**src/rtl/adv7393_frame_fetch_if.sv**
```systemverilog
// AXI read-address channel plus the monitored R-channel status between the frame fetcher and the memory port.
// Latency: none (plain wires).
// Backpressure: arvalid/arready handshake on AR; rvalid/rready are only observed by the fetcher.
interface adv7393_frame_fetch_if;
    logic [31:0] araddr;
    logic [7:0]  arlen;
    logic [2:0]  arsize;
    logic [1:0]  arburst;
    logic [3:0]  arcache;
    logic [2:0]  arprot;
    logic        arvalid;
    logic        arready;
    logic        rvalid;
    logic        rready;
    logic        rlast;
    logic [1:0]  rresp;

    modport master (
        output araddr, arlen, arsize, arburst, arcache, arprot, arvalid,
        input  arready, rvalid, rready, rlast, rresp
    );

    modport slave (
        input  araddr, arlen, arsize, arburst, arcache, arprot, arvalid,
        output arready, rvalid, rready, rlast, rresp
    );
endinterface

```
**src/rtl/adv7393_frame_fetch.sv**
```systemverilog
// Frame fetch: issues 4 KB-safe INCR read bursts for every active line, gated by line-FIFO credit.
// Latency: first arvalid 2 cycles after frame_start; 1 CALC cycle between bursts; frame_done 1 cycle after last beat.
// Backpressure: AR held stable until arready; no burst issued unless fifo_free covers in-flight beats plus the new burst.
// Optional feature: define ADV7393_FETCH_ERR_ABORT_EN to stop issuing ARs once an error response is flagged.
module adv7393_frame_fetch #(
    parameter int  M_AXI_DWIDTH = 128,
    parameter int  MAX_BURST    = 16,
    parameter int  FIFO_WORDS   = 512,
    localparam int FW           = $clog2(FIFO_WORDS) + 1
) (
    input  logic                 clk,
    input  logic                 reset,
    input  logic                 enable,
    input  logic                 frame_start,
    input  logic [31:0]          cfg_base_addr,
    input  logic [31:0]          cfg_stride,
    input  logic [11:0]          cfg_line_words,
    input  logic [10:0]          cfg_lines,
    input  logic [FW-1:0]        fifo_free,
    input  logic                 err_clr,
    adv7393_frame_fetch_if.master m_axi,
    output logic                 busy,
    output logic                 frame_done,
    output logic [10:0]          line_cnt,
    output logic                 err_resp,
    output logic                 err_overrun
);

    localparam int BPB      = M_AXI_DWIDTH / 8;
    localparam int BPB_LOG2 = $clog2(BPB);
    // Credit arithmetic must hold both the FIFO count and a 13-bit burst length without overflow.
    localparam int CW       = ((FW > 13) ? FW : 13) + 1;

    typedef enum logic [1:0] {IDLE, CALC, ADDR, DRAIN} state_t;

    state_t          r_state;
    state_t          w_state_nxt;

    logic [31:0]     r_line_addr;
    logic [31:0]     r_addr;
    logic [31:0]     r_cfg_stride;
    logic [11:0]     r_cfg_line_words;
    logic [10:0]     r_cfg_lines;
    logic [11:0]     r_remaining;
    logic [11:0]     r_len;
    logic [10:0]     r_line_cnt;
    logic [FW-1:0]   r_outstanding;
    logic [FW-1:0]   w_out_nxt;

    logic [31:0]     r_araddr;
    logic [7:0]      r_arlen;
    logic            r_arvalid;

    logic            r_busy;
    logic            r_frame_done;
    logic            r_err_resp;
    logic            r_err_overrun;

    logic            w_start;
    logic            w_issue;
    logic            w_done;
    logic            w_hs;
    logic            w_beat;
    logic            w_abort;
    logic            w_credit;
    logic            w_line_end;
    logic            w_last_line;
    logic [12:0]     w_room;
    logic [12:0]     w_len;
    logic [11:0]     w_rem_after;
    logic [CW-1:0]   w_need;
    logic            w_unused;

    assign w_hs   = r_arvalid & m_axi.arready;
    assign w_beat = m_axi.rvalid & m_axi.rready;

    // Beats left before the next 4 KB page; addresses are beat-aligned so the shift is exact.
    assign w_room = 13'((14'd4096 - {2'b00, r_addr[11:0]}) >> BPB_LOG2);

    // Burst length is the smallest of line remainder, burst cap and distance to the page edge.
    always_comb begin
        w_len = w_room;
        if ({1'b0, r_remaining} < w_len) begin
            w_len = {1'b0, r_remaining};
        end
        if (13'(MAX_BURST) < w_len) begin
            w_len = 13'(MAX_BURST);
        end
    end

    assign w_need      = CW'(r_outstanding) + CW'(w_len);
    assign w_credit    = (CW'(fifo_free) >= w_need);
    assign w_rem_after = r_remaining - r_len;
    assign w_line_end  = (w_rem_after == 12'd0);
    assign w_last_line = ((r_line_cnt + 11'd1) == r_cfg_lines);

`ifdef ADV7393_FETCH_ERR_ABORT_EN
    assign w_abort = r_err_resp;
`else
    assign w_abort = 1'b0;
`endif

    // State register.
    always_ff @(posedge clk or negedge reset) begin
        if (!reset) begin
            r_state <= IDLE;
        end else begin
            r_state <= w_state_nxt;
        end
    end

    // Next-state decode and single-cycle control strobes for the datapath.
    always_comb begin
        w_state_nxt = r_state;
        w_start     = 1'b0;
        w_issue     = 1'b0;
        w_done      = 1'b0;
        case (r_state)
            IDLE: begin
                if (enable && frame_start) begin
                    w_start = 1'b1;
                    if ((cfg_lines == 11'd0) || (cfg_line_words == 12'd0)) begin
                        w_state_nxt = DRAIN;
                    end else begin
                        w_state_nxt = CALC;
                    end
                end
            end
            CALC: begin
                if (!enable || w_abort) begin
                    w_state_nxt = DRAIN;
                end else if (w_credit) begin
                    w_issue     = 1'b1;
                    w_state_nxt = ADDR;
                end
            end
            ADDR: begin
                if (w_hs) begin
                    w_state_nxt = (w_line_end && w_last_line) ? DRAIN : CALC;
                end
            end
            DRAIN: begin
                if (r_outstanding == '0) begin
                    w_done      = 1'b1;
                    w_state_nxt = IDLE;
                end
            end
            default: w_state_nxt = IDLE;
        endcase
    end

    // Frame position: latched config, current line/burst address, words left in line, line index.
    always_ff @(posedge clk or negedge reset) begin
        if (!reset) begin
            r_cfg_stride     <= '0;
            r_cfg_line_words <= '0;
            r_cfg_lines      <= '0;
            r_line_addr      <= '0;
            r_addr           <= '0;
            r_remaining      <= '0;
            r_line_cnt       <= '0;
        end else if (w_start) begin
            r_cfg_stride     <= cfg_stride;
            r_cfg_line_words <= cfg_line_words;
            r_cfg_lines      <= cfg_lines;
            r_line_addr      <= cfg_base_addr;
            r_addr           <= cfg_base_addr;
            r_remaining      <= cfg_line_words;
            r_line_cnt       <= '0;
        end else if (w_hs) begin
            if (w_line_end) begin
                r_line_addr <= r_line_addr + r_cfg_stride;
                r_addr      <= r_line_addr + r_cfg_stride;
                r_remaining <= r_cfg_line_words;
                r_line_cnt  <= r_line_cnt + 11'd1;
            end else begin
                r_addr      <= r_addr + (32'(r_len) << BPB_LOG2);
                r_remaining <= w_rem_after;
            end
        end else if (w_done) begin
            r_line_cnt <= '0;
        end
    end

    // AR channel registers: loaded in CALC, frozen until the handshake retires them.
    always_ff @(posedge clk or negedge reset) begin
        if (!reset) begin
            r_araddr  <= '0;
            r_arlen   <= '0;
            r_len     <= '0;
            r_arvalid <= 1'b0;
        end else if (w_issue) begin
            r_araddr  <= r_addr;
            r_arlen   <= 8'(w_len - 13'd1);
            r_len     <= w_len[11:0];
            r_arvalid <= 1'b1;
        end else if (w_hs) begin
            r_arvalid <= 1'b0;
        end
    end

    // In-flight beat count: add a burst on AR handshake, retire one per R beat, never below zero.
    always_comb begin
        w_out_nxt = r_outstanding;
        if (w_hs && w_beat) begin
            w_out_nxt = r_outstanding + FW'(r_len) - FW'(1);
        end else if (w_hs) begin
            w_out_nxt = r_outstanding + FW'(r_len);
        end else if (w_beat && (r_outstanding != '0)) begin
            w_out_nxt = r_outstanding - FW'(1);
        end
    end

    // Outstanding counter register.
    always_ff @(posedge clk or negedge reset) begin
        if (!reset) begin
            r_outstanding <= '0;
        end else begin
            r_outstanding <= w_out_nxt;
        end
    end

    // Status: busy follows the state, done pulse, sticky error flags where a new event beats a clear.
    always_ff @(posedge clk or negedge reset) begin
        if (!reset) begin
            r_busy        <= 1'b0;
            r_frame_done  <= 1'b0;
            r_err_resp    <= 1'b0;
            r_err_overrun <= 1'b0;
        end else begin
            r_busy       <= (w_state_nxt != IDLE);
            r_frame_done <= w_done;
            if (w_beat && (m_axi.rresp != 2'b00)) begin
                r_err_resp <= 1'b1;
            end else if (err_clr) begin
                r_err_resp <= 1'b0;
            end
            if (frame_start && (r_state != IDLE)) begin
                r_err_overrun <= 1'b1;
            end else if (err_clr) begin
                r_err_overrun <= 1'b0;
            end
        end
    end

    assign m_axi.araddr  = r_araddr;
    assign m_axi.arlen   = r_arlen;
    assign m_axi.arvalid = r_arvalid;
    assign m_axi.arsize  = 3'(BPB_LOG2);
    assign m_axi.arburst = 2'b01;
    assign m_axi.arcache = 4'b0011;
    assign m_axi.arprot  = 3'b000;

    assign busy        = r_busy;
    assign frame_done  = r_frame_done;
    assign line_cnt    = r_line_cnt;
    assign err_resp    = r_err_resp;
    assign err_overrun = r_err_overrun;

    // rlast carries no information the beat counter needs.
    assign w_unused = m_axi.rlast;

endmodule

```
**src/flat_wrapper.sv**
```systemverilog
// flat-port wrapper written by rule: the top's interface ports become plain ports
module adv7393_frame_fetch_flat 
#(
    parameter int  M_AXI_DWIDTH = 128,
    parameter int  MAX_BURST    = 16,
    parameter int  FIFO_WORDS   = 512,
    localparam int FW           = $clog2(FIFO_WORDS) + 1
)
  (clk, reset, enable, frame_start, cfg_base_addr, cfg_stride, cfg_line_words, cfg_lines, fifo_free, err_clr, busy, frame_done, line_cnt, err_resp, err_overrun, m_axi_araddr, m_axi_arlen, m_axi_arsize, m_axi_arburst, m_axi_arcache, m_axi_arprot, m_axi_arvalid, m_axi_arready, m_axi_rvalid, m_axi_rready, m_axi_rlast, m_axi_rresp);
  adv7393_frame_fetch_if m_axi_i ();
  input  logic clk;
  input  logic reset;
  input  logic enable;
  input  logic frame_start;
  input  logic [31:0] cfg_base_addr;
  input  logic [31:0] cfg_stride;
  input  logic [11:0] cfg_line_words;
  input  logic [10:0] cfg_lines;
  input  logic [FW-1:0] fifo_free;
  input  logic err_clr;
  output logic busy;
  output logic frame_done;
  output logic [10:0] line_cnt;
  output logic err_resp;
  output logic err_overrun;
  output wire logic [$bits(m_axi_i.araddr)-1:0] m_axi_araddr;
  output wire logic [$bits(m_axi_i.arlen)-1:0] m_axi_arlen;
  output wire logic [$bits(m_axi_i.arsize)-1:0] m_axi_arsize;
  output wire logic [$bits(m_axi_i.arburst)-1:0] m_axi_arburst;
  output wire logic [$bits(m_axi_i.arcache)-1:0] m_axi_arcache;
  output wire logic [$bits(m_axi_i.arprot)-1:0] m_axi_arprot;
  output wire logic [$bits(m_axi_i.arvalid)-1:0] m_axi_arvalid;
  input wire logic [$bits(m_axi_i.arready)-1:0] m_axi_arready;
  input wire logic [$bits(m_axi_i.rvalid)-1:0] m_axi_rvalid;
  input wire logic [$bits(m_axi_i.rready)-1:0] m_axi_rready;
  input wire logic [$bits(m_axi_i.rlast)-1:0] m_axi_rlast;
  input wire logic [$bits(m_axi_i.rresp)-1:0] m_axi_rresp;
  assign m_axi_araddr = m_axi_i.araddr;
  assign m_axi_arlen = m_axi_i.arlen;
  assign m_axi_arsize = m_axi_i.arsize;
  assign m_axi_arburst = m_axi_i.arburst;
  assign m_axi_arcache = m_axi_i.arcache;
  assign m_axi_arprot = m_axi_i.arprot;
  assign m_axi_arvalid = m_axi_i.arvalid;
  assign m_axi_i.arready = m_axi_arready;
  assign m_axi_i.rvalid = m_axi_rvalid;
  assign m_axi_i.rready = m_axi_rready;
  assign m_axi_i.rlast = m_axi_rlast;
  assign m_axi_i.rresp = m_axi_rresp;
  adv7393_frame_fetch #(.M_AXI_DWIDTH(M_AXI_DWIDTH), .MAX_BURST(MAX_BURST), .FIFO_WORDS(FIFO_WORDS)) u_core (.clk(clk), .reset(reset), .enable(enable), .frame_start(frame_start), .cfg_base_addr(cfg_base_addr), .cfg_stride(cfg_stride), .cfg_line_words(cfg_line_words), .cfg_lines(cfg_lines), .fifo_free(fifo_free), .err_clr(err_clr), .m_axi(m_axi_i), .busy(busy), .frame_done(frame_done), .line_cnt(line_cnt), .err_resp(err_resp), .err_overrun(err_overrun));
endmodule
```
**config.mk**
```make
export PLATFORM = asap7
export DESIGN_NAME = adv7393_frame_fetch_flat
export DESIGN_NICKNAME = d
export VERILOG_FILES = /design/src/rtl/adv7393_frame_fetch_if.sv /design/src/rtl/adv7393_frame_fetch.sv /design/src/flat_wrapper.sv
export SDC_FILE = /design/constraint.sdc
export NUM_CORES = 1
export LEC_CHECK = 0
export BUFFER_PORTS_ARGS = -buffer_cell BUFx2_ASAP7_75t_R
export CAP_MARGIN = 20
export CORE_MARGIN = 2.5
export CORE_UTILIZATION = 27
export CORNER = BC
export CTS_CLUSTER_DIAMETER = 20
export DETAILED_ROUTE_END_ITERATION = 6
export HOLD_SLACK_MARGIN = 5.0
export PLACE_DENSITY = 0.53
export SLEW_MARGIN = 25
export SYNTH_ARGS = -nofsm -noshare
export SYNTH_HDL_FRONTEND = slang
export SYNTH_SLANG_ARGS = --single-unit
export TNS_END_PERCENT = 10
```
**constraint.sdc**
```tcl
# times in ps, capacitances in fF
create_clock -name clk -period 910 [get_ports clk]
set_input_delay 91 -clock clk [delete_from_list [all_inputs] [get_ports clk]]
set_output_delay 91 -clock clk [all_outputs]
set_load 2 [all_outputs]
```
**asap7_excerpts/config.mk**
```make
# From asap7/config.mk (excerpt)
# The design's config.mk overrides what is set with ?=.
export DONT_USE_CELLS          = *x1p*_ASAP7* *xp*_ASAP7*
export DONT_USE_CELLS          += SDF* ICG*
export MIN_ROUTING_LAYER       ?= M2
export MIN_CLK_ROUTING_LAYER   ?= M4
export MAX_ROUTING_LAYER       ?= M7
```
**asap7_excerpts/tech.lef**
```lef
# From asap7/lef/asap7_tech_1x_201209.lef (excerpt)
LAYER M2
  TYPE ROUTING ;
  DIRECTION HORIZONTAL ;
  WIDTH 0.018 ;
  PITCH 0.045 0.036 ;
END M2
LAYER M3
  TYPE ROUTING ;
  DIRECTION VERTICAL ;
  PITCH 0.036 ;
  WIDTH 0.018 ;
END M3
LAYER M4
  TYPE ROUTING ;
  DIRECTION HORIZONTAL ;
  PITCH 0.048 ;
  WIDTH 0.024 ;
END M4
LAYER M5
  TYPE ROUTING ;
  DIRECTION VERTICAL ;
  PITCH 0.048 ;
  WIDTH 0.024 ;
END M5
LAYER M6
  TYPE ROUTING ;
  DIRECTION HORIZONTAL ;
  PITCH 0.064 ;
  WIDTH 0.032 ;
END M6
LAYER M7
  TYPE ROUTING ;
  DIRECTION VERTICAL ;
  PITCH 0.064 ;
  WIDTH 0.032 ;
  TYPE ROUTING ;
  DIRECTION VERTICAL ;
END M7
# From asap7/lef/asap7sc7p5t_28_R_1x_220121a.lef (excerpt)
SITE asap7sc7p5t
  CLASS CORE ;
  SIZE 0.054 BY 0.270 ;
END asap7sc7p5t
```
**asap7_excerpts/setRC.tcl**
```tcl
# From asap7/setRC.tcl (excerpt)
# Resistance in kohm and capacitance in fF, per um of wire. Final timing uses extracted values instead.
set_layer_rc -layer M2 -resistance 4.62311E-02 -capacitance 1.84542E-01
set_layer_rc -layer M3 -resistance 3.63251E-02 -capacitance 1.53955E-01
set_layer_rc -layer M4 -resistance 2.03083E-02 -capacitance 1.89434E-01
set_layer_rc -layer M5 -resistance 1.93005E-02 -capacitance 1.71593E-01
set_layer_rc -layer M6 -resistance 1.18619E-02 -capacitance 1.76146E-01
set_layer_rc -layer M7 -resistance 1.25311E-02 -capacitance 1.47030E-01
set_wire_rc -signal -resistance 3.23151E-02 -capacitance 1.73323E-01
set_wire_rc -clock -resistance 5.13971E-02 -capacitance 1.44549E-01
```
**asap7_excerpts/cells.lib**
```liberty
/* An excerpt, not the whole library; the values are those that the flow read. It holds, for a
   selection of cell families, the type with the most total area after synthesis of the first run.
   Some cells of the worst setup path after synthesis of the first run are included. Delay tables
   are given for some arcs of that path, cut to the rows and columns near its slews and loads. Of an
   arc's conditions, only those that set its delay on the path are kept. Units and nominal
   conditions, the same in each file, are given once. Other cells, attributes and tables are
   omitted. */
/* asap7/lib/NLDM/asap7sc7p5t_AO_RVT_FF_nldm_211120.lib.gz */
library (asap7sc7p5t_AO_RVT_FF_nldm_211120) {
  delay_model : table_lookup;
  capacitive_load_unit (1,ff);
  leakage_power_unit : "1pW";
  time_unit : "1ps";
  voltage_unit : "1V";
  input_threshold_pct_fall : 50;
  input_threshold_pct_rise : 50;
  nom_temperature : 0;
  nom_voltage : 0.77;
  output_threshold_pct_fall : 50;
  output_threshold_pct_rise : 50;
  slew_lower_threshold_pct_fall : 10;
  slew_lower_threshold_pct_rise : 10;
  slew_upper_threshold_pct_fall : 90;
  slew_upper_threshold_pct_rise : 90;
  operating_conditions (PVT_0P77V_0C) {
    process : 1;
    temperature : 0;
    voltage : 0.77;
  }
  cell (AO21x1_ASAP7_75t_R) {
    area : 0.08748;
    leakage_power () {
      value : 82.0151;
    }
    pin (Y) {
      direction : output;
      function : "(A1 * A2) + (B)";
    }
    pin (A1) {
      direction : input;
      capacitance : 0.620008;
    }
    pin (A2) {
      direction : input;
      capacitance : 0.634173;
    }
    pin (B) {
      direction : input;
      capacitance : 0.634463;
    }
  }
}
/* asap7/lib/NLDM/asap7sc7p5t_INVBUF_RVT_FF_nldm_220122.lib.gz */
library (asap7sc7p5t_INVBUF_RVT_FF_nldm_211120) {
  lu_table_template (delay_template_7x7_x1) {
    variable_1 : input_net_transition;
    variable_2 : total_output_net_capacitance;
  }
  cell (INVx1_ASAP7_75t_R) {
    area : 0.04374;
    pin (Y) {
      direction : output;
      function : "!A";
      timing () {
        related_pin : "A";
        timing_sense : negative_unate;
        timing_type : combinational;
        cell_rise (delay_template_7x7_x1) {
          index_1 ("5, 10, 20");
          index_2 ("0.72, 1.44, 2.88");
          values ( \
            "5.14806, 7.10554, 10.9386", \
            "6.61307, 8.77241, 12.5882", \
            "8.68634, 11.5546, 16.0743" \
          );
        }
      }
    }
    pin (A) {
      direction : input;
      capacitance : 0.683716;
    }
  }
}
/* asap7/lib/NLDM/asap7sc7p5t_OA_RVT_FF_nldm_211120.lib.gz */
library (asap7sc7p5t_OA_RVT_FF_nldm_211120) {
  lu_table_template (delay_template_7x7_x1) {
    variable_1 : input_net_transition;
    variable_2 : total_output_net_capacitance;
  }
  cell (OA211x2_ASAP7_75t_R) {
    area : 0.11664;
    pin (Y) {
      direction : output;
      function : "(A1 * B * C) + (A2 * B * C)";
      timing () {
        related_pin : "B";
        timing_sense : positive_unate;
        timing_type : combinational;
        when : "(A1 * A2 * C)";
        cell_fall (delay_template_7x7_x1) {
          index_1 ("5, 10");
          index_2 ("1.44, 2.88");
          values ( \
            "25.5709, 28.4498", \
            "27.1545, 30.0301" \
          );
        }
      }
    }
    pin (A1) {
      direction : input;
      capacitance : 0.541166;
    }
    pin (A2) {
      direction : input;
      capacitance : 0.570419;
    }
    pin (B) {
      direction : input;
      capacitance : 0.437017;
    }
    pin (C) {
      direction : input;
      capacitance : 0.447261;
    }
  }
  cell (OA21x2_ASAP7_75t_R) {
    area : 0.10206;
    leakage_power () {
      value : 118.393;
    }
    pin (Y) {
      direction : output;
      function : "(A1 * B) + (A2 * B)";
    }
    pin (A1) {
      direction : input;
      capacitance : 0.618357;
    }
    pin (A2) {
      direction : input;
      capacitance : 0.64849;
    }
    pin (B) {
      direction : input;
      capacitance : 0.636321;
    }
  }
}
/* asap7/lib/NLDM/asap7sc7p5t_SIMPLE_RVT_FF_nldm_211120.lib.gz */
library (asap7sc7p5t_SIMPLE_RVT_FF_nldm_250407) {
  lu_table_template (delay_template_7x7) {
    variable_1 : input_net_transition;
    variable_2 : total_output_net_capacitance;
  }
  cell (MAJx2_ASAP7_75t_R) {
    area : 0.13122;
    pin (Y) {
      direction : output;
      function : "(A * B) + (A * C) + (B * C)";
      timing () {
        related_pin : "C";
        timing_sense : positive_unate;
        timing_type : combinational;
        when : "(!A * B)";
        cell_fall (delay_template_7x7) {
          index_1 ("5, 10, 20, 40");
          index_2 ("1.44, 2.88");
          values ( \
            "19.4787, 22.0238", \
            "20.8327, 23.3755", \
            "23.2751, 25.8125", \
            "27.2151, 29.8201" \
          );
        }
      }
    }
    pin (A) {
      direction : input;
      capacitance : 0.660089;
    }
    pin (B) {
      direction : input;
      capacitance : 1.2507;
    }
    pin (C) {
      direction : input;
      capacitance : 1.07706;
    }
  }
  cell (NAND2x1_ASAP7_75t_R) {
    area : 0.08748;
    cell_leakage_power : 73.0228;
    leakage_power () {
      value : 73.0228;
    }
    pin (Y) {
      direction : output;
      function : "(!A) + (!B)";
      timing () {
        related_pin : "B";
        timing_sense : negative_unate;
        timing_type : combinational;
        cell_fall (delay_template_7x7) {
          index_1 ("5, 10");
          index_2 ("0.72, 1.44, 2.88");
          values ( \
            "5.07962, 6.60964, 9.56679", \
            "6.2146, 8.04685, 11.0664" \
          );
        }
      }
    }
    pin (A) {
      direction : input;
      capacitance : 1.07898;
    }
    pin (B) {
      direction : input;
      capacitance : 1.08055;
    }
  }
  cell (OR2x2_ASAP7_75t_R) {
    area : 0.08748;
    pin (Y) {
      direction : output;
      function : "(A) + (B)";
      timing () {
        related_pin : "B";
        timing_sense : positive_unate;
        timing_type : combinational;
        cell_fall (delay_template_7x7) {
          index_1 ("20, 40");
          index_2 ("1.44, 2.88");
          values ( \
            "20.7449, 23.1828", \
            "25.3558, 27.8826" \
          );
        }
      }
    }
    pin (A) {
      direction : input;
      capacitance : 0.574119;
    }
    pin (B) {
      direction : input;
      capacitance : 0.572042;
    }
  }
  cell (XNOR2x2_ASAP7_75t_R) {
    area : 0.16038;
    cell_leakage_power : 154.365;
    leakage_power () {
      value : 154.365;
    }
    pin (Y) {
      direction : output;
      function : "(A * B) + (!A * !B)";
      timing () {
        related_pin : "B";
        timing_sense : non_unate;
        timing_type : combinational;
        cell_rise (delay_template_7x7) {
          index_1 ("5, 10, 20");
          index_2 ("1.44, 2.88");
          values ( \
            "20.2804, 22.5535", \
            "21.748, 24.0141", \
            "24.3823, 26.647" \
          );
        }
      }
    }
    pin (A) {
      direction : input;
      capacitance : 1.08224;
    }
    pin (B) {
      direction : input;
      capacitance : 1.01434;
    }
  }
}
/* asap7/lib/NLDM/asap7sc7p5t_SEQ_RVT_FF_nldm_220123.lib */
library (asap7sc7p5t_SEQ_RVT_FF_nldm_220123) {
  lu_table_template (delay_template_7x7) {
    variable_1 : input_net_transition;
    variable_2 : total_output_net_capacitance;
  }
  cell (DFFASRHQNx1_ASAP7_75t_R) {
    area : 0.37908;
    leakage_power () {
      value : 190.671;
    }
    pin (QN) {
      direction : output;
      function : "IQN";
      timing () {
        related_pin : "CLK";
        timing_sense : non_unate;
        timing_type : rising_edge;
        cell_fall (delay_template_7x7) {
          index_1 ("5, 10");
          index_2 ("2.88, 5.76, 11.52");
          values ( \
            "46.7566, 56.3899, 71.9257", \
            "48.2945, 57.9249, 73.4601" \
          );
        }
      }
    }
    pin (CLK) {
      direction : input;
      capacitance : 0.503152;
    }
    pin (D) {
      direction : input;
      capacitance : 0.623429;
    }
    pin (RESETN) {
      direction : input;
      capacitance : 0.802909;
    }
    pin (SETN) {
      direction : input;
      capacitance : 1.16446;
    }
    ff (IQN,IQNN) {
      clear : "!SETN";
      clocked_on : "CLK";
      next_state : "!D";
      preset : "!RESETN";
    }
  }
}
```
### The excerpt's cells in the synthesized netlist of the first run

Cells by type:

| cell type | number | area (µm²) |
|---|---|---|
| DFFASRHQNx1 | 201 | 76.195 |
| XNOR2x2 | 97 | 15.557 |
| AO21x1 | 163 | 14.259 |
| NAND2x1 | 101 | 8.835 |
| OA21x2 | 80 | 8.165 |
| INVx1 | 180 | 7.873 |
| OA211x2 | 52 | 6.065 |
| MAJx2 | 42 | 5.511 |
| OR2x2 | 28 | 2.449 |
| other types (39) | 608 | 66.514 |
| all cells | 1,552 | 211.425 |

### Cell delays on the worst setup path before layout of the first run

Ideal clock, no wire load.

| start of the path | value |
|---|---|
| path kind | flip-flop to flip-flop |
| clock arrival at the launching flip-flop | 0.0 ps |

Arc by arc:

| cell type | timing arc | edge in and out | input slew (ps) | output load (fF) | cell delay (ps) |
|---|---|---|---|---|---|
| DFFASRHQNx1 | CLK to QN | rise to fall | 0.0 | 3.28 | 46.6 |
| OR2x2 | B to Y | fall to fall | 28.8 | 0.58 | 21.3 |
| BUFx2 | A to Y | fall to fall | 6.4 | 3.34 | 16.7 |
| MAJx2 | C to Y | fall to fall | 11.5 | 1.08 | 20.6 |
| MAJx2 | C to Y | fall to fall | 8.6 | 0.68 | 19.1 |
| INVx1 | A to Y | fall to rise | 7.4 | 1.65 | 8.4 |
| FAx1 | CI to CON | rise to fall | 12.0 | 1.76 | 17.4 |
| MAJx2 | C to Y | fall to fall | 27.6 | 1.08 | 24.1 |
| MAJx2 | C to Y | fall to fall | 8.2 | 2.16 | 21.6 |
| MAJx2 | C to Y | fall to fall | 11.1 | 1.08 | 20.5 |
| MAJx2 | C to Y | fall to fall | 8.4 | 0.68 | 19.1 |
| INVx1 | A to Y | fall to rise | 7.3 | 1.65 | 8.4 |
| [12 not listed] | n/a | n/a | n/a | n/a | n/a |
| AO211x2 | B to Y | fall to fall | 15.0 | 0.43 | 17.4 |
| OA211x2 | B to Y | fall to fall | 5.3 | 2.16 | 27.1 |
| MAJx2 | C to Y | fall to fall | 13.1 | 1.08 | 20.9 |
| MAJx2 | C to Y | fall to fall | 8.5 | 2.00 | 21.4 |
| MAJx2 | C to Y | fall to fall | 10.8 | 1.08 | 20.4 |
| MAJx2 | C to Y | fall to fall | 8.5 | 2.16 | 21.7 |
| MAJx2 | C to Y | fall to fall | 11.1 | 1.08 | 20.5 |
| MAJx2 | C to Y | fall to fall | 8.3 | 0.92 | 19.5 |
| XNOR2x2 | B to Y | fall to rise | 8.0 | 1.73 | 21.6 |
| NAND2x1 | B to Y | rise to fall | 9.8 | 0.53 | 5.7 |
| AO221x1 | B2 to Y | fall to fall | 8.7 | 0.68 | 20.4 |
| INVx1 | A to Y | fall to rise | 8.7 | 0.62 | 6.0 |

| at the end point | value |
|---|---|
| arrival | 702.5 ps |
| required time | 895.3 ps |
| setup slack | 192.8 ps |

==> flow_metrics.tcl, run 1 <==
set metrics [dict create \
    final_antenna_net_count 0 \
    sequentialPowerShare 0.308 \
    pwr-share-comb 0.582 \
    p_int_mw 1.57 \
    rsz_0062_raised_after_global_routing "no" \
    synthDominantAreaCellType "DFFASRHQNx1_ASAP7_75t_R" \
    critical_path_class "reg -> reg" \
    core_region_area_sq_um 769 \
    io_pins 176 \
    p_switching_uw 994 \
    tritoncts.num_buffers 14 \
    post-route-worst-setup-slack_ps 149 \
    post_cts_resized 0 \
    placement.setup.worst_slack_ps 158 \
    drt_first_iter_violations 342 \
    die_w_um 33.0 \
    gpl_wtd_cong 0.539 \
    cts-root-to-sink-buffers 3 \
    grt_max_degree 115 \
    worstPathArrival_ps 810 \
    detailroute.via_count 15300 \
    synth_seq_cells 201 \
    tns_ps 0 \
    power.density_nw_per_um2 10800 \
    timing.final.max_slew_violations 0 \
    numClockSinks 201 \
    synthDistinctLibCells 48 \
    fill_cells 3642 \
    max_cap_violations 0 \
    worst_ep_required_time_ps 959 \
    holdBufCountCts 0 \
    area_added_between_synthesis_and_finish_pct 12.3 \
    clock_skew_ps 6.18 \
    finish.utilization 0.309 \
    wire_length_of_the_first_global_routing_pass_mm 8.22 \
    wirelength_mm 5.62 \
    core.rowCount 102 \
    max_freq_mhz 1310 \
    ir_worst_vdd_mv 2.14 \
    tightestPinTransition_ps 220 \
    number_of_setup_violations_in_the_final_report 0 \
    hold_path_startpoint "err_clr" \
    critical_path_startpoint_category "register" \
    classification_of_the_worst_slack_hold_path "in -> reg" \
    fp.dieH_um 33.0 \
    result_of_the_run "complete, no violations" \
    async_flop_share 1.00 \
    critPathLaunch "u_core.r_addr[1]" \
    synth.top_cells.by_count "DFFASRHQNx1_ASAP7_75t_R, INVx1_ASAP7_75t_R, AO21x1_ASAP7_75t_R, NAND2x1_ASAP7_75t_R, XNOR2x2_ASAP7_75t_R" \
    synth.cell_area_sq_um 211 \
    post-synth-top-count-cell "DFFASRHQNx1_ASAP7_75t_R" \
    port_buffers 162 \
    fin_crit_share 0.836 \
    max_slew_headroom 0.311 \
    ant_diodes 0 \
    switching_share 0.388 \
    report.power.total_mw 2.56 \
    wl_per_cell_um 2.67 \
    route.detailed.vias_per_inst 7.28 \
    post_synthesis_mean_instance_area_sq_um 0.136 \
    post_synth_main_area_contributors "DFFASRHQNx1_ASAP7_75t_R, XNOR2x2_ASAP7_75t_R, AO21x1_ASAP7_75t_R" \
    crit_path_max_fanout 36 \
    detailedRoute.firstPassIterationCount 4 \
    synth.yosys.warnings 1 \
    drive_above_1_share 0.333 \
    clkTransAtPathRegs_ps 15 \
    leakagePower_nw 130 \
    m3RoutedLength_mm 2.58 \
    h-tree-depth 1 \
    dp_hpwl_mm 4.16 \
    setup.worst_path.end_class "register" \
    global_route.overflow_total 0 \
    vias_in_the_first_global_route 13800 \
    tritoncts "done" \
    seq_area_frac_synth 0.360 \
    initial_core_util 0.275 \
    cts_root_buffer "BUFx8_ASAP7_75t_R" \
    fin_nets 1965 \
    commonest_register_cell_after_synthesis "DFFASRHQNx1_ASAP7_75t_R" \
    minimum_clock_period_ps 761 \
    worstReg2RegStart "u_core.r_addr[1]" \
    drc_errors 0 \
    finalHoldViolCount 0 \
    global_route.usage.total 0.0600 \
    post-cts-setup-buffer-count 0 \
    clock_power_share 0.109 \
    wl_m4_um 548 \
    worst_skew_pair.late_latency_ps 65 \
    yosysTopAreaCellShare 0.360 \
    wl_m2_mm 2.22 \
    design.die.area_sq_um 1090 \
    synthesis.instances 1552 \
]
## stage by stage
step	hold slack, ps	instance area, sq um	std cells
floorplan	36.3	221	1763
CTS	27.9	237	2103
finish	31.4	237	2104
global route	27.9	237	2104
detailed placement	37.7	232	2079
global placement	37.5	232	2079
## critical path: stages (launching register included)
cell and delay (ps):
DFFASRHQNx1_ASAP7_75t_R 51, AND4x1_ASAP7_75t_R 62, AND3x2_ASAP7_75t_R 43, XNOR2x2_ASAP7_75t_R 30
AND2x2_ASAP7_75t_R 16, AO221x1_ASAP7_75t_R 21, AO221x1_ASAP7_75t_R 52, OR5x1_ASAP7_75t_R 40
OA21x2_ASAP7_75t_R 19, AOI22x1_ASAP7_75t_R 20, FAx1_ASAP7_75t_R 37, AND2x2_ASAP7_75t_R 26
AO221x1_ASAP7_75t_R 20, AO21x1_ASAP7_75t_R 21, AND3x1_ASAP7_75t_R 15, OR3x1_ASAP7_75t_R 21
XOR2x2_ASAP7_75t_R 28, XNOR2x2_ASAP7_75t_R 25, OR5x1_ASAP7_75t_R 42, AO211x2_ASAP7_75t_R 53
BUFx6f_ASAP7_75t_R 41, NAND2x1_ASAP7_75t_R 16, OA21x2_ASAP7_75t_R 17
## cells by family after synthesis
kind of cell	after synthesis	synth area share
adder cells (fa/ha/maj)	59	0.0425
AO/OA/AOI/OAI	437	0.231
XOR/XNOR	127	0.0965
AND/OR/NAND/NOR	436	0.189
other	2	0.000414
buffers and inverters	290	0.0800
flip-flops	201	0.360
## cell usage in the layout, fill, tap and decap left out, drive strengths merged, types with 2 or more instances in the layout
master / count
AO211: 5
OAI21: 28
NOR2: 69
AND2: 66
AO222: 2
DFFASRHQN: 201
AO221: 23
TIEHI: 205
OR4: 20
AO31: 7
TIELO: 8
OR3: 53
OA21: 80
OR5: 7
AND4: 22
NOR3: 2
AO22: 8
INV: 187
AND5: 13
AOI21: 32
MAJ: 42
OA222: 2
AND3: 48
XOR2: 28
OR2: 29
FA: 17
NAND2: 101
AO21: 163
OA211: 52
NAND3: 6
AOI221: 6
BUF: 188
XNOR2: 99
AOI22: 5
AOI211: 3
AO32: 9
OA22: 6
OAI22: 4
## power groups by stage
stage	Sequential, mW	Clock [mW]	Combinational, mW
finish	0.789	0.280	1.49
global placement	0.795	0	1.48
CTS	0.791	0.286	1.50
detailed placement	0.799	0	1.49
global route	0.806	0.295	1.56
floorplan	0.703	0	1.42
## registers in the layout, summed over array words and instances, names as in the netlist, 10 cells and up
signal	cells
u_core.m_axi.araddr	32
u_core.r_addr	32
u_core.r_cfg_stride	32
u_core.r_line_addr	32
u_core.r_cfg_line_words	12
u_core.r_remaining	12
u_core.line_cnt	11
u_core.r_cfg_lines	11
u_core.r_outstanding	10
## layout make-up
class / instances / area, sq um / share of cell area
well taps: 256 / 7.46 / 0.0314
multi-input cells: 1059 / 118 / 0.498
flip-flops and latches: 201 / 76.2 / 0.321
clock inverters: 7 / 0.569 / 0.00239
tie cells: 213 / 9.32 / 0.0392
clock buffers: 17 / 4.68 / 0.0197
inverters: 180 / 7.87 / 0.0332
repair buffers: 171 / 13.0 / 0.0547
## path summary, 6_finish.rpt
kind                                              end  slack [ps]  depth (start not counted)
max reg2reg                   u_core.m_axi.araddr[13]         149                         22
min reg2reg                u_core.r_cfg_line_words[4]          38                          1
max in group asynchronous     u_core.m_axi.araddr[13]         687                          3
min in group asynchronous     u_core.r_cfg_stride[30]          36                          1
min                                u_core.err_overrun          31                          2
max                           u_core.m_axi.araddr[13]         149                         22
## routing by layer
| layer | share of wire | vias up | track usage |
|---|---|---|---|
| M1 | - | 5609 | - |
| M2 | 0.39 | 8749 | 0.135 |
| M3 | 0.46 | 811 | 0.117 |
| M4 | 0.098 | 148 | 0.0223 |
| M5 | 0.048 | 0 | 0.0182 |
| M6 | 0 | 0 | 0 |
| M7 | 0 | - | 0 |
(Power assumes the default switching activity.)
==> run 2: changes to the inputs <==
--- a/config.mk
+++ b/config.mk
@@ -13,7 +13,7 @@
 export CTS_CLUSTER_DIAMETER = 20
 export DETAILED_ROUTE_END_ITERATION = 6
 export HOLD_SLACK_MARGIN = 5.0
-export PLACE_DENSITY = 0.53
+export PLACE_DENSITY = 0.54
 export SLEW_MARGIN = 25
 export SYNTH_ARGS = -nofsm -noshare
 export SYNTH_HDL_FRONTEND = slang
==> constraint.sdc (replaced) <==
# times in ps, capacitances in fF
create_clock -name clk -period 670 [get_ports clk]
set_input_delay 67 -clock clk [delete_from_list [all_inputs] [get_ports clk]]
set_output_delay 67 -clock clk [all_outputs]
set_load 2 [all_outputs]
==> run 2 against run 1 <==
Effect of this change: the run now ends with setup timing unresolved; critical path depth rose by 12; wire length is 1.6% higher; highest routed layer unchanged; first-iteration DRC count shrank 7.3%; core utilization increased by 0.48 points; final area rose by 1.6%; clock-buffer cell count up 2; total power increased by 39%; setup slack got worse by 190 ps; fmax rose by 7.0%; sequential power increased by 33%.
==> flow_metrics.tcl, run 2 (synthesis results as in run 1) <==
set metrics [dict create \
    fin_nets 2003 \
    drt_first_iter_violations 317 \
    post-route-worst-setup-slack_ps -41.1 \
    ant_diodes 0 \
    rsz_0062_raised_after_global_routing "yes" \
    route.detailed.vias_per_inst 7.21 \
    switching_share 0.382 \
    critical_path_startpoint_category "register" \
    finish.utilization 0.314 \
    placedCellCount 2111 \
    fp.dieH_um 33.0 \
    detailed_place.area_sq_um 235 \
    finalHoldViolCount 0 \
    wirelength_mm 5.71 \
    crit_cells 34 \
    result_of_the_run "finished, violations left" \
    cts_root_buffer "BUFx8_ASAP7_75t_R" \
    clock_skew_ps 7.93 \
    wl_per_cell_um 2.67 \
    worstRegToRegCells 34 \
    leakagePower_nw 134 \
    gpl_wtd_cong 0.546 \
    initial_core_util 0.275 \
    grt_max_degree 86 \
    final_design_area_no_fill_sq_um 241 \
    dp_hpwl_mm 4.29 \
    grt_util_m3 0.123 \
    area_added_between_synthesis_and_finish_pct 14.1 \
    violations "setup timing" \
    crit_path_max_fanout 4 \
    minimum_clock_period_ps 711 \
    numClockSinks 201 \
    tightestPinTransition_ps 233 \
    finalNonFillerCells 2141 \
    drc_errors 0 \
    slowest_delay_ps 43 \
    gr-max-usage-layer "M2" \
    p_switching_mw 1.36 \
    wl_m2_mm 2.17 \
    clkTransAtPathRegs_ps 14 \
    worstReg2RegStart "u_core.r_line_addr[0]" \
    ir_worst_vdd_mv 3.22 \
    worstPathArrival_ps 758 \
    number_of_setup_violations_in_the_final_report 6 \
    timing.final.max_slew_violations 0 \
    detailroute.via_count 15400 \
    core_region_area_sq_um 769 \
    worstReg2RegEnd "u_core.r_addr[30]" \
    worst_ep_required_time_ps 717 \
    max_cap_violations 0 \
    design.die.area_sq_um 1090 \
    drive_above_1_share 0.350 \
    tritoncts "done" \
    die_w_um 33.0 \
    pwr-share-comb 0.596 \
    path_buf_inv 6 \
    fill_cells 3699 \
    grt_util_m2 0.135 \
    global_route.usage.total 0.0614 \
    multi_input_area_sq_um 118 \
    detailedRoute.firstPassIterationCount 4 \
    critical_path_class "reg -> reg" \
    critical_path.slowest_cell "DFFASRHQNx1_ASAP7_75t_R" \
    worst_skew_pair.late_latency_ps 66 \
    use_m4 0.0241 \
    power.density_nw_per_um2 14800 \
    final_antenna_net_count 0 \
    io_pins 176 \
    mostFrequentLayoutCell "TIEHIx1_ASAP7_75t_R" \
    core.rowCount 102 \
    setup.worst_path.end_class "register" \
    worst_reg_to_reg_setup_slack_ps -41 \
    mostFrequentLayoutCells "TIEHIx1_ASAP7_75t_R, DFFASRHQNx1_ASAP7_75t_R, INVx1_ASAP7_75t_R" \
    classification_of_the_worst_slack_hold_path "in -> async" \
    wl_m4_um 586 \
    report.power.total_mw 3.56 \
    vias_in_the_first_global_route 14200 \
    ff_latch_area_sq_um 76.2 \
    sequentialPowerShare 0.294 \
    path_delay_family "adder cells" \
    h-tree-depth 1 \
    cts-root-to-sink-buffers 3 \
    tritoncts.num_buffers 14 \
    clock_power_share 0.111 \
    p_int_mw 2.20 \
    wire_length_of_the_first_global_routing_pass_mm 8.42 \
    max_freq_mhz 1410 \
    port_buffers 162 \
    m3RoutedLength_mm 2.69 \
    tns_ps -141 \
    critical-path-top-cell-by-count "MAJx2_ASAP7_75t_R" \
    fin_crit_share 1.06 \
    max_slew_headroom 0.272 \
    global_route.overflow_total 0 \
]
-- run 2: repair_timing --
action | CTS | global route
resized for setup | 1 | 6
endpoints found under the setup margin | 5 | 43
endpoints found under the hold margin | 0 | 2
setup buffers | 3 | 4
hold buffers | 0 | 1
pin swaps | 8 | 6
-- run 2: worst register-to-register path: cells and delay by family, from the launching register on --
kind	cells	stage delay (ps)
flops	1	43
simple gates	3	59
buf+inv	6	61
xor+xnor	1	22
fa+ha+maj	18	364
compound gates	6	145
-- run 2: final cells by class --
| type | instances | area share |
|---|---|---|
| inverters | 180 | 0.0328 |
| well taps | 256 | 0.0310 |
| clock inverters | 4 | 0.00139 |
| clock buffers | 19 | 0.0213 |
| tie cells | 213 | 0.0386 |
| repair buffers | 209 | 0.0677 |
| flip-flops and latches | 201 | 0.316 |
| multi-input cells | 1059 | 0.491 |
-- run 2: worst max-delay path by stage --
stage / endpoint / startpoint
floorplan: u_core.r_addr[30] / u_core.r_cfg_stride[0]
CTS: u_core.r_addr[30] / u_core.r_cfg_stride[0]
global route: u_core.r_addr[30] / u_core.r_cfg_stride[0]
finish: u_core.r_addr[30] / u_core.r_line_addr[0]
detailed placement: u_core.r_addr[30] / u_core.r_line_addr[0]
global placement: u_core.r_addr[30] / u_core.r_line_addr[0]
-- run 2: metal layers --
metal / up-vias / part of all wire
M5: 0 / 0.045
M4: 153 / 0.10
M1: 5686 / -
M6: 0 / 0
M3: 788 / 0.47
M2: 8813 / 0.38
M7: - / 0
-- run 2: power by group through the flow --
stage | clock network [mW] | logic [mW] | registers (mW)
after global placement | 0 | 2.09 | 1.05
after floorplan | 0 | 1.93 | 0.955
after global routing | 0.416 | 2.21 | 1.07
final | 0.394 | 2.12 | 1.05
after detailed placement | 0 | 2.10 | 1.06
after CTS | 0.403 | 2.12 | 1.05
-- run 2: per-stage QoR --
stage               setup slack (ps)  hold slack (ps)
floorplan                      -47.1             36.3
CTS                            -38.8             5.18
global route                   -57.7             6.15
detailed placement             -47.7             38.0
global placement               -46.0             37.5
finish                         -41.1             9.08
==> run 3: changes to the inputs <==
--- a/config.mk
+++ b/config.mk
@@ -13,7 +13,7 @@
 export CTS_CLUSTER_DIAMETER = 20
 export DETAILED_ROUTE_END_ITERATION = 6
 export HOLD_SLACK_MARGIN = 5.0
-export PLACE_DENSITY = 0.54
+export PLACE_DENSITY = 0.53
 export SLEW_MARGIN = 25
 export SYNTH_ARGS = -nofsm -noshare
 export SYNTH_HDL_FRONTEND = slang
==> constraint.sdc (replaced) <==
# times in ps, capacitances in fF
create_clock -name clk -period 810 [get_ports clk]
set_input_delay 81 -clock clk [delete_from_list [all_inputs] [get_ports clk]]
set_output_delay 81 -clock clk [all_outputs]
set_load 2 [all_outputs]
==> run 3 against run 2 <==
Effect of this change: the flow now finishes without violations; first-iteration DRC count up 32%; register-to-register slack improved by 100 ps; clock power is 18% lower; global-route usage shrank 0.13 points; die area is the same; core utilization decreased by 0.35 points; combinational power shrank 21%; sequential share of layout area up 0.36 points; fmax shrank 4.7%; critical endpoint unchanged; largest cell class unchanged.
==> flow_metrics.tcl, run 3 (synthesis results as in run 1) <==
set metrics [dict create \
    result_of_the_run "complete, no violations" \
    max_cap_violations 0 \
    critical_path.slowest_cell "DFFASRHQNx1_ASAP7_75t_R" \
    fin_crit_share 0.922 \
    critical_path_startpoint_category "register" \
    wl_per_cell_um 2.66 \
    report.power.total_mw 2.88 \
    design.die.area_sq_um 1090 \
    placedCellCount 2081 \
    final_antenna_net_count 0 \
    io_pins 176 \
    timing.final.max_slew_violations 0 \
    fp.dieH_um 33.0 \
    wl_m4_um 539 \
    worstPathArrival_ps 794 \
    drive_above_1_share 0.335 \
    numClockSinks 201 \
    area_added_between_synthesis_and_finish_pct 12.8 \
    h-tree-depth 1 \
    tritoncts.num_buffers 14 \
    vias_in_the_first_global_route 13700 \
    cts-root-to-sink-buffers 3 \
    clock_skew_ps 6.04 \
    max_slew_headroom 0.363 \
    post-cts-setup-buffer-count 0 \
    power.density_nw_per_um2 12100 \
    finalHoldViolCount 0 \
    mostFrequentLayoutCell "TIEHIx1_ASAP7_75t_R" \
    minimum_clock_period_ps 746 \
    leakagePower_nw 131 \
    wirelength_mm 5.62 \
    worst_ep_required_time_ps 858 \
    holdBufCountCts 0 \
    wl_m2_mm 2.22 \
    worst_skew_pair.late_latency_ps 64 \
    cts_root_buffer "BUFx8_ASAP7_75t_R" \
    global_route.overflow_total 0 \
    worstRegToRegCells 34 \
    port_buffers 162 \
    clkTransAtPathRegs_ps 14 \
    tightestPinTransition_ps 204 \
    core.rowCount 102 \
    core_region_area_sq_um 769 \
    mostFrequentLayoutCells "TIEHIx1_ASAP7_75t_R, DFFASRHQNx1_ASAP7_75t_R, INVx1_ASAP7_75t_R" \
    placement.setup.worst_slack_ps 69.8 \
    wire_length_of_the_first_global_routing_pass_mm 8.26 \
    ant_diodes 0 \
    timing.hold.worst_path_depth 2 \
    tns_ps 0 \
    tritoncts "done" \
    m3RoutedLength_mm 2.58 \
    initial_core_util 0.275 \
    finalNonFillerCells 2108 \
    grt_max_degree 118 \
    max_freq_mhz 1340 \
    drt_first_iter_violations 419 \
    critical_path_class "reg -> reg" \
    rsz_0062_raised_after_global_routing "no" \
    gpl_wtd_cong 0.542 \
    dp_hpwl_mm 4.19 \
    detailed_place.area_sq_um 232 \
    classification_of_the_worst_slack_hold_path "in -> reg" \
    crit_path_max_fanout 4 \
    number_of_setup_violations_in_the_final_report 0 \
    final_design_area_no_fill_sq_um 238 \
    finish.utilization 0.310 \
    global_route.usage.total 0.0601 \
    slowest_delay_ps 52 \
    ir_worst_vdd_mv 2.84 \
    fin_nets 1969 \
    setup.worst_path.end_class "register" \
    post_cts_resized 0 \
    detailroute.via_count 15300 \
    post-route-worst-setup-slack_ps 63.6 \
    detailedRoute.firstPassIterationCount 4 \
    hold_ws_ps 23.8 \
    die_w_um 33.0 \
    drc_errors 0 \
    critical-path-top-cell-by-count "MAJx2_ASAP7_75t_R" \
    route.detailed.vias_per_inst 7.27 \
]
run 3: cell count changes in the layout (fill, tap and decap cells not counted), sizes merged:
cell,delta
BUF,-36
INV,+3
run 3: power breakdown:
part / internal [mW] / switching (mW) / leakage (nW)
logic: 0.976 / 0.697 / 103
registers: 0.619 / 0.268 / 23.7
clock network: 0.173 / 0.150 / 5.27
run 3: cell type report:
cell class / instances / area (sq um)
Tie cell: 213 / 9.32
Clock buffer: 17 / 4.84
Fill cell: 3655 / 530
Sequential cell: 201 / 76.2
Tap cell: 256 / 7.46
Multi-Input combinational cell: 1059 / 118
Clock inverter: 7 / 0.598
Timing Repair Buffer: 175 / 13.8
Inverter: 180 / 7.87
run 3: path summary, 6_finish.rpt:
kind / from / end / slack [ps]
max in group asynchronous: reset / u_core.r_cfg_stride[9] / 625
worst min register to register: u_core.r_cfg_line_words[3] / u_core.r_cfg_line_words[3] / 38
worst min-delay path: err_clr / u_core.err_overrun / 24
min in group asynchronous: reset / u_core.r_cfg_stride[28] / 26
worst max-delay path: u_core.r_cfg_stride[0] / u_core.r_addr[30] / 64
worst max register to register: u_core.r_cfg_stride[0] / u_core.r_addr[30] / 64
run 3: per-layer routing:
metal | up-vias | part of all wire | track usage
M7 | - | 0 | 0
M6 | 0 | 0 | 0
M5 | 0 | 0.049 | 0.0182
M4 | 150 | 0.096 | 0.0219
M3 | 742 | 0.46 | 0.116
M2 | 8810 | 0.40 | 0.138
M1 | 5616 | - | -
run 3: worst max-delay path: cells and delay by family, from the launching register on:
kind            cells  cell delay, ps
compound gates      6             152
xor+xnor            1              22
fa+ha+maj          18             371
buf+inv             6              63
flops               1              52
simple gates        3              65
